[config.mk]
export PLATFORM = ihp-sg13g2
export DESIGN_NAME = read_word_packer
export DESIGN_NICKNAME = d
export VERILOG_FILES = /design/src/rtl/megis_pkg.sv /design/src/rtl/rec_fifo.sv /design/src/rtl/read_word_packer.sv
export SDC_FILE = /design/constraint.sdc
export NUM_CORES = 2
export LEC_CHECK = 0
export ABC_AREA = 1
export BUFFER_PORTS_ARGS = -buffer_cell sg13g2_buf_2
export CORE_ASPECT_RATIO = 0.8
export CORE_MARGIN = 35
export CORE_UTILIZATION = 51
export CTS_BUF_LIST = sg13g2_buf_16
export DETAILED_ROUTE_END_ITERATION = 8
export HOLD_SLACK_MARGIN = 0.12
export PLACE_DENSITY = 0.69
export SLEW_MARGIN = 30
export SYNTH_ARGS = -nofsm -noshare
export SYNTH_HDL_FRONTEND = slang
export SYNTH_SLANG_ARGS = --single-unit
[constraint.sdc]
create_clock -name clk -period 3.9 [get_ports clk]
set_input_delay 0.78 -clock clk [delete_from_list [all_inputs] [get_ports clk]]
set_output_delay 0.78 -clock clk [all_outputs]
set_load 0.01 [all_outputs]
[src/rtl/megis_pkg.sv]
// megis_pkg
// Shared types and sizes for the read word packer slice.
//   WORD_W        width of one flash channel word
//   WORDS_PER_REC words packed into one query record
//   REC_W         packed record width (WORD_W * WORDS_PER_REC)
//   NWORDS_W      width of the per-record word count
//   rec_t         one FIFO entry: packed data, valid word count, closed-by-last flag
package megis_pkg;

  localparam int WORD_W        = 32;
  localparam int WORDS_PER_REC = 5;
  localparam int REC_W         = WORD_W * WORDS_PER_REC;
  localparam int NWORDS_W      = 3;

  typedef struct packed {
    logic [REC_W-1:0]    data;
    logic [NWORDS_W-1:0] nwords;
    logic                last;
  } rec_t;

endpackage

[src/rtl/rec_fifo.sv]
// rec_fifo
// First-word-fall-through FIFO of packed records.
// Ports:
//   clk      in   clock, posedge
//   rst      in   asynchronous active-low reset
//   push     in   write push_rec this cycle (ignored when full)
//   push_rec in   record to write
//   pop      in   drop the head record this cycle (ignored when empty)
//   head     out  head record; while empty, the most recently popped record
//   count    out  number of stored records
//   full     out  count == DEPTH
//   empty    out  count == 0
module rec_fifo
  import megis_pkg::*;
#(
  parameter int DEPTH = 4
) (
  input  logic                     clk,
  input  logic                     rst,
  input  logic                     push,
  input  rec_t                     push_rec,
  input  logic                     pop,
  output rec_t                     head,
  output logic [$clog2(DEPTH):0]   count,
  output logic                     full,
  output logic                     empty
);

  localparam int PTR_W = $clog2(DEPTH);

  rec_t             mem [DEPTH];
  logic [PTR_W-1:0] rd_ptr;
  logic [PTR_W-1:0] wr_ptr;
  logic [PTR_W-1:0] prev_ptr;
  logic             do_push;
  logic             do_pop;

  assign full     = (count == (PTR_W+1)'(DEPTH));
  assign empty    = (count == '0);
  assign do_push  = push && !full;
  assign do_pop   = pop && !empty;
  assign prev_ptr = rd_ptr - PTR_W'(1);

  // Storage is cleared on reset so that an empty FIFO presents all-zero data.
  always_ff @(posedge clk or negedge rst) begin
    if (!rst) begin
      for (int i = 0; i < DEPTH; i++) begin
        mem[i] <= '0;
      end
      rd_ptr <= '0;
      wr_ptr <= '0;
      count  <= '0;
    end else begin
      if (do_push) begin
        mem[wr_ptr] <= push_rec;
        wr_ptr      <= wr_ptr + PTR_W'(1);
      end
      if (do_pop) begin
        rd_ptr <= rd_ptr + PTR_W'(1);
      end
      if (do_push && !do_pop) begin
        count <= count + (PTR_W+1)'(1);
      end else if (do_pop && !do_push) begin
        count <= count - (PTR_W+1)'(1);
      end
    end
  end

  // When empty, the slot just behind rd_ptr still holds the last popped record;
  // it is not rewritten until DEPTH further pushes, so the output holds its value.
  always_comb begin
    head = empty ? mem[prev_ptr] : mem[rd_ptr];
  end

endmodule

[src/rtl/read_word_packer.sv]
// read_word_packer
// Packs 32-bit flash channel words into 160-bit query records of up to five
// words and hands whole records downstream through a small record FIFO.
// Ports:
//   clk        in   clock, posedge
//   rst        in   asynchronous active-low reset
//   in_valid   in   input word valid
//   in_ready   out  packer can take a word (FIFO not full, not in reset)
//   in_data    in   input word
//   in_last    in   final word of a read; closes the record early
//   out_valid  out  head record valid
//   out_ready  in   downstream takes the head record
//   out_data   out  packed record, word k at [k*32 +: 32]
//   out_nwords out  valid words in out_data (1..5)
//   out_last   out  record was closed by in_last
//   rec_count  out  records pushed since reset, wrapping
module read_word_packer
  import megis_pkg::*;
#(
  parameter int FIFO_DEPTH = 4,
  parameter int CNT_W      = 16
) (
  input  logic                clk,
  input  logic                rst,
  input  logic                in_valid,
  output logic                in_ready,
  input  logic [WORD_W-1:0]   in_data,
  input  logic                in_last,
  output logic                out_valid,
  input  logic                out_ready,
  output logic [REC_W-1:0]    out_data,
  output logic [NWORDS_W-1:0] out_nwords,
  output logic                out_last,
  output logic [CNT_W-1:0]    rec_count
);

  localparam int FCNT_W = $clog2(FIFO_DEPTH) + 1;

  logic [NWORDS_W-1:0] widx;
  logic [REC_W-1:0]    asm_q;
  logic                accept;
  logic                close;
  logic                pop;
  logic                fifo_full;
  logic                fifo_empty;
  logic [FCNT_W-1:0]   fifo_count;
  rec_t                push_rec;
  rec_t                head;

  // in_ready looks only at the current fill level, so a same-cycle pop never
  // opens the input path combinationally.
  assign in_ready = rst && !fifo_full;
  assign accept   = in_valid && in_ready;
  assign close    = accept && ((widx == NWORDS_W'(WORDS_PER_REC - 1)) || in_last);
  assign pop      = out_valid && out_ready;

  // Slots at and above widx are always zero in asm_q, so OR-ing the closing
  // word into its slot yields a record whose unused upper slots are zero.
  always_comb begin
    push_rec        = '0;
    push_rec.data   = asm_q | (REC_W'(in_data) << (widx * WORD_W));
    push_rec.nwords = widx + NWORDS_W'(1);
    push_rec.last   = in_last;
  end

  // Word index, assembly register and record counter.
  always_ff @(posedge clk or negedge rst) begin
    if (!rst) begin
      widx      <= '0;
      asm_q     <= '0;
      rec_count <= '0;
    end else if (accept) begin
      if (close) begin
        widx      <= '0;
        asm_q     <= '0;
        rec_count <= rec_count + CNT_W'(1);
      end else begin
        asm_q[widx*WORD_W +: WORD_W] <= in_data;
        widx                         <= widx + NWORDS_W'(1);
      end
    end
  end

  rec_fifo #(
    .DEPTH (FIFO_DEPTH)
  ) u_fifo (
    .clk      (clk),
    .rst      (rst),
    .push     (close),
    .push_rec (push_rec),
    .pop      (pop),
    .head     (head),
    .count    (fifo_count),
    .full     (fifo_full),
    .empty    (fifo_empty)
  );

  assign out_valid  = !fifo_empty;
  assign out_data   = head.data;
  assign out_nwords = head.nwords;
  assign out_last   = head.last;

endmodule

# Word-level counts from Yosys, hierarchy flattened
# Index checks and enable logic that the tools add are counted.
dict set report word_totals {
  register_bits 842
  in_bits 37
  out_inout_bits 182
  word_cells 71
}
dict set report op_classes {
  addsub 8
  magnitude_cmp 4
  n_eq_ne 2
  shifts 3
  muxes 15
  bitwise_logic 4
  reduce_logical 17
}
# operator n
set op_table {}
lappend op_table {{$mux 164} 6}
lappend op_table {{$bmux 164 s2} 2}
lappend op_table {{$bwmux 656} 1}
lappend op_table {{$demux 164 s2} 1}
lappend op_table {{$bwmux 160} 1}
lappend op_table {{$mux 160} 1}
lappend op_table {{$or 160x160->160} 1}
lappend op_table {{$shift 32x34->160 const A} 1}
lappend op_table {{$shiftx 32x34->160} 1}
lappend op_table {{$shl 32x8->160} 1}
lappend op_table {{$neg 8->34} 1}
lappend op_table {{$add 16x1->16 const B} 1}
lappend op_table {{$ge 3x3->1 const B} 3}
lappend op_table {{$logic_and 1x1->1} 9}
lappend op_table {{$mux 3} 3}
lappend op_table {{$not 2->3} 3}
lappend op_table {{$add 3x1->3 const B} 2}
lappend op_table {{$eq 3x3->1 const B} 2}
lappend op_table {{$add 2x1->2 const B} 2}
lappend op_table {{$logic_not 1->1} 4}
lappend op_table {{$logic_not 3->1} 1}
lappend op_table {{$lt 3x1->1 const B} 1}
lappend op_table {{$sub 3x1->3 const B} 1}
lappend op_table {{$reduce_and 2->1} 1}
lappend op_table {{3 further kinds} 3}

# Logic depth before layout (Yosys ltp)
dict set report depth {
  word_depth 10
  mapped_depth 16
  mapped_depth_nobuf 13
}

# Hierarchy
# From an unflattened synthesis, not the netlist that was laid out.
dict set report unflattened {
  cells_unflattened 5474
  hier_area_um2 81990.7
}
# module n_inst cells_per_inst area_per_inst_um2 seq_area_each_um2
set by_module_without_submodules {}
lappend by_module_without_submodules {rec_fifo 1 4511 67002.0 32479.6}
lappend by_module_without_submodules {read_word_packer 1 963 14988.8 8769.0}

# Worst setup path after synthesis
# OpenSTA, ideal clock, no wires.
dict set report synth_path {
  kind {in2reg}
  from {input rst}
  to {register u_fifo.mem[319] (netlist bit)}
  setup_ns 0.122
  t_arrival_ns 1.810
  path_slack_ns 1.968
  path_stages 12
  n_path_buf 5
  path_cell_list {inv_1 -> a21oi_1 -> nand2_1 -> buf_4 -> nor2_2 -> buf_8 -> inv_4 -> nor3_1 -> buf_4 -> buf_8 -> buf_8 -> mux2_1}
}
dict set report synth_between {
  elab_chain_len 4
}
# item line
set synth_lines {}
lappend synth_lines {{start, declared} read_word_packer.sv:24} ;# input logic rst,
lappend synth_lines {{$logic_and 1x1->1} read_word_packer.sv:52} ;# assign in_ready = rst && !fifo_full;
lappend synth_lines {{net in_ready} read_word_packer.sv:26} ;# output logic in_ready,
lappend synth_lines {{$logic_and 1x1->1} read_word_packer.sv:53} ;# assign accept = in_valid && in_ready;
lappend synth_lines {{$logic_and 1x1->1} read_word_packer.sv:54} ;# assign close = accept && ((widx == NWORDS_W'(WORDS_PER_REC - 1)) || in_last);
lappend synth_lines {{$logic_and 1x1->1} rec_fifo.sv:40} ;# assign do_push = push && !full;
lappend synth_lines {{end signal, assigned by index} rec_fifo.sv:55} ;# mem[wr_ptr] <= push_rec;
lappend synth_lines {{end, declared} rec_fifo.sv:31} ;# rec_t mem [DEPTH];
# The timed path passes the listed nets, and every way through them passes these cells.
# A chain may end at the register's enable or synchronous reset.

# Final worst setup path
dict set report layout_path {
  from {register u_fifo.rd_ptr[0]}
  to {output out_data[49]}
}
dict set report layout_between {
  elab_chain_len 6
}
# item line
set layout_lines {}
lappend layout_lines {{start, declared} rec_fifo.sv:32} ;# logic [PTR_W-1:0] rd_ptr;
lappend layout_lines {{start signal, assigned} rec_fifo.sv:59} ;# rd_ptr <= rd_ptr + PTR_W'(1);
lappend layout_lines {{$sub 2x1->2} rec_fifo.sv:42} ;# assign prev_ptr = rd_ptr - PTR_W'(1);
lappend layout_lines {{$not 2->3 (not written as such)} rec_fifo.sv:72} ;# head = empty ? mem[prev_ptr] : mem[rd_ptr];
lappend layout_lines {{$bmux 164 s2} rec_fifo.sv:72}
lappend layout_lines {{$mux 164 (not written as such) (2 in a row)} rec_fifo.sv:72}
lappend layout_lines {{$mux 164 *} rec_fifo.sv:72}
lappend layout_lines {{end, declared} read_word_packer.sv:31} ;# output logic [REC_W-1:0] out_data,
# Mark *: on every way between the ends. The rest lies on a longest branch, timed or not. The select of a mux whose other input is x is not followed.

==> flow_summary_export.csv <==
group,metric,value,unit
status,outcome,"finished with violations",
status,violations,"max-fanout violations",
floorplan,pin_count,219,
sta,rsz0062_at_grt,"false",
routing,dr.pass1.iters,5,
placed_design,hpwl,158000,um
floorplan,n_tap_cell,0,
yosys,seq_area_frac_synth,50.8,%
layout,synthToLayoutAreaGrowth,9.50,%
yosys,syn_nets,5347,
clock_tree,cts-resized-gates,0,
yosys,yosys.area.top_type,"dfrbpq_1",
floorplan,rows,93,
placed_design,portBuffers,218,
routing,viasPerCell,6.79,
global_routing,grt_pass1_vias,39300,
clock_tree,cts_buffer_depth,3,
sta,final.min_clock_period,3.35,ns
global_routing,grt_max_degree,17,
setup_path,path_max_fanout,8,
clock_tree,cts.sinks,842,
layout,layout_common_cells,"842 x dfrbpq_1, 733 x buf_1, 727 x o21ai_1",
power_and_ir_drop,power.density,436,nW/um^2
global_routing,grt_overflow,0,
sta,holdWs,0.271,ns
sta,slew_headroom,69.7,%
routing,wl_metal4,8080,um
floorplan,die_h,427,um
sta,fmax,298,MHz
power_and_ir_drop,worst_ir_drop_vdd,10.6,mV
setup_path,critPathTopFamily,"buffers and inverters",
setup_path,critical_path_buf_inv_count,6,
setup_path,crit_type,"flip-flop to primary output",
floorplan,die_x,516,um
setup_path,cp-start-kind,"flip-flop",
setup_path,cpPeakStageDelay,0.52,ns
yosys,synth_cell_types,29,
layout,final_common_cell,"dfrbpq_1",
routing,drtIter0Drc,2509,
yosys,yosys_warnings,1,
yosys,ys_top_cells_by_area,"dfrbpq_1 51%, o21ai_1 8.1%, a21oi_1 6.6%",
sta,hold_violations,0,
sta,tns,0,ns
routing,wl_metal2,90900,um
clock_tree,holdBufCountCts,0,
sta,worstMarginPinSlew,0.760,ns
clock_tree,cts_root_buffer,"buf_16",
setup_path,arrival,2.57,ns
placed_design,dpl_cell_area,83100,um^2
setup_path,cp_cell_sequence,"nor2_1, buf_1, buf_1, buf_1, buf_1, buf_1, a221oi_1, a22oi_1, buf_2",
layout,nets,5844,
routing,drc,0,
sta,drv_fanout,1,
routing,wire_per_inst,34.8,um
clock_tree,cts_tree,"done",
routing,dr_wl_metal3,102000,um
setup_path,required,3.12,ns
clock_tree,clk_pin_slew,0.02,ns
yosys,synth_seq_cells,842,
sta,worst_clock_skew,0.0198,ns
layout,stdcell_area,88900,um^2
floorplan,core_area,157000,um^2
clock_tree,clock_latency,0.37,ns
global_routing,grtUsageTotal,11.5,%
routing,totalWireLength,202000,um
yosys,syn_area,81200,um^2
routing,ant_nets,0,
clock_tree,cts_inserted_buffers,123,
power_and_ir_drop,leakagePower,4780,nW
floorplan,start_util,51.8,%
floorplan,die_area,220000,um^2
global_routing,grt_pass1_wl,299000,um
sta,min_period_over_period,86.0,%
setup_path,crit_top_cell,"buf_1",
clock_tree,postCtsSetupBuffers,0,
min_path,hold_class,"flip-flop to flip-flop",
setup_path,endpoint_kind,"primary output",
yosys,syn_avg_cell_area,15.3,um^2
setup_path,slowest_stage,"nor2_1",
layout,drive_above_1_share,6.90,%
sta,setup_violations,0,
layout,n_antenna_cell,0,
clock_tree,htree_num_levels,4,
yosys,netlist_instances,5310,
placed_design,gp_congestion,0.525,
sta,report.final.slew_viol_count,0,
global_routing,antenna_found_initial,0,
routing,vias,39400,
yosys,synth_top_area_share,50.8,%
run,max_cap_viol_count,0,
## kinds of logic after synthesis
| logic type | Yosys count | share of synthesized area (%) |
|---|---|---|
| compound gates | 1826 | 21.8 |
| xor+xnor | 20 | 0.357 |
| buf+inv | 1224 | 11.3 |
| flops | 842 | 50.8 |
| mux | 200 | 4.47 |
| simple gates | 1198 | 11.2 |
## power by group
group | internal, mW | switching, mW
Clock | 4.83 | 2.62
Sequential | 16.4 | 1.03
Combinational | 4.60 | 9.24
Total | 25.8 | 12.9
## state kept, by name, summed over array words and instances (netlist names)
name and cells:
u_fifo.count 3, widx 3, rec_count 16, asm_q 160, u_fifo.mem 656, u_fifo.rd_ptr 2, u_fifo.wr_ptr 2
## per-layer routing
| metal | part of all wire, % | track usage (%) |
|---|---|---|
| Metal2 | 45 | 25.0 |
| Metal3 | 51 | 21.1 |
| Metal4 | 4.0 | 0.184 |
| Metal5 | 0.46 | 0.136 |
## cell type report
cell class | count | area [um^2]
Fill cell | 8357 | 67800
Sequential cell | 842 | 41200
Multi-Input combinational cell | 3244 | 30800
Timing Repair Buffer | 987 | 7710
Clock buffer | 130 | 5900
Inverter | 609 | 3330
## synthesized netlist by cell type
cell        n
dfrbpq_1  842
nor3_2      1
inv_2       2
mux2_1    200
a221oi_1   50
inv_4       2
a21oi_1   594
nor2b_2     2
nor4_1      1
nor2_2      5
nand3_1   100
nor2_1    347
xor2_1      4
inv_1     605
buf_4      93
nor3_1     40
a22oi_1   417
buf_1     415
a21o_1     38
nand4_1     4
o21ai_1   727
nand2_2     5
and2_1      4
nor2b_1    36
nand2b_1   11
xnor2_1    16
buf_2      69
nand2_1   642
buf_8      38
## stage by stage
stage / util (%) / cells / power (mW) / setup WS, ns
2_1_floorplan: - / 5310 / 25.6 / 1.97
3_3_place_gp: 53.0 / 5682 / 31.0 / 0.953
3_5_place_dp: 53.0 / 5682 / 31.3 / 0.903
4_1_cts: 56.7 / 5812 / 38.7 / 0.434
5_1_grt: 56.7 / 5812 / 40.8 / 0.238
6_report: 56.7 / 5812 / 38.7 / 0.546
## path summary, 6_finish.rpt
| path | startpoint | end | slack, ns | depth (start not counted) |
|---|---|---|---|---|
| max in group asynchronous | rst | u_fifo.mem[58] | 1.36 | 9 |
| worst max register to register | u_fifo.count[0] | u_fifo.count[0] | 1.72 | 12 |
| worst min-delay path | asm_q[143] | asm_q[143] | 0.27 | 1 |
| min in group asynchronous | rst | asm_q[153] | 0.85 | 2 |
| worst max-delay path | u_fifo.rd_ptr[0] | out_data[49] | 0.55 | 9 |
| worst min register to register | asm_q[143] | asm_q[143] | 0.27 | 1 |
No activity file was read; power rests on OpenSTA's default activity.
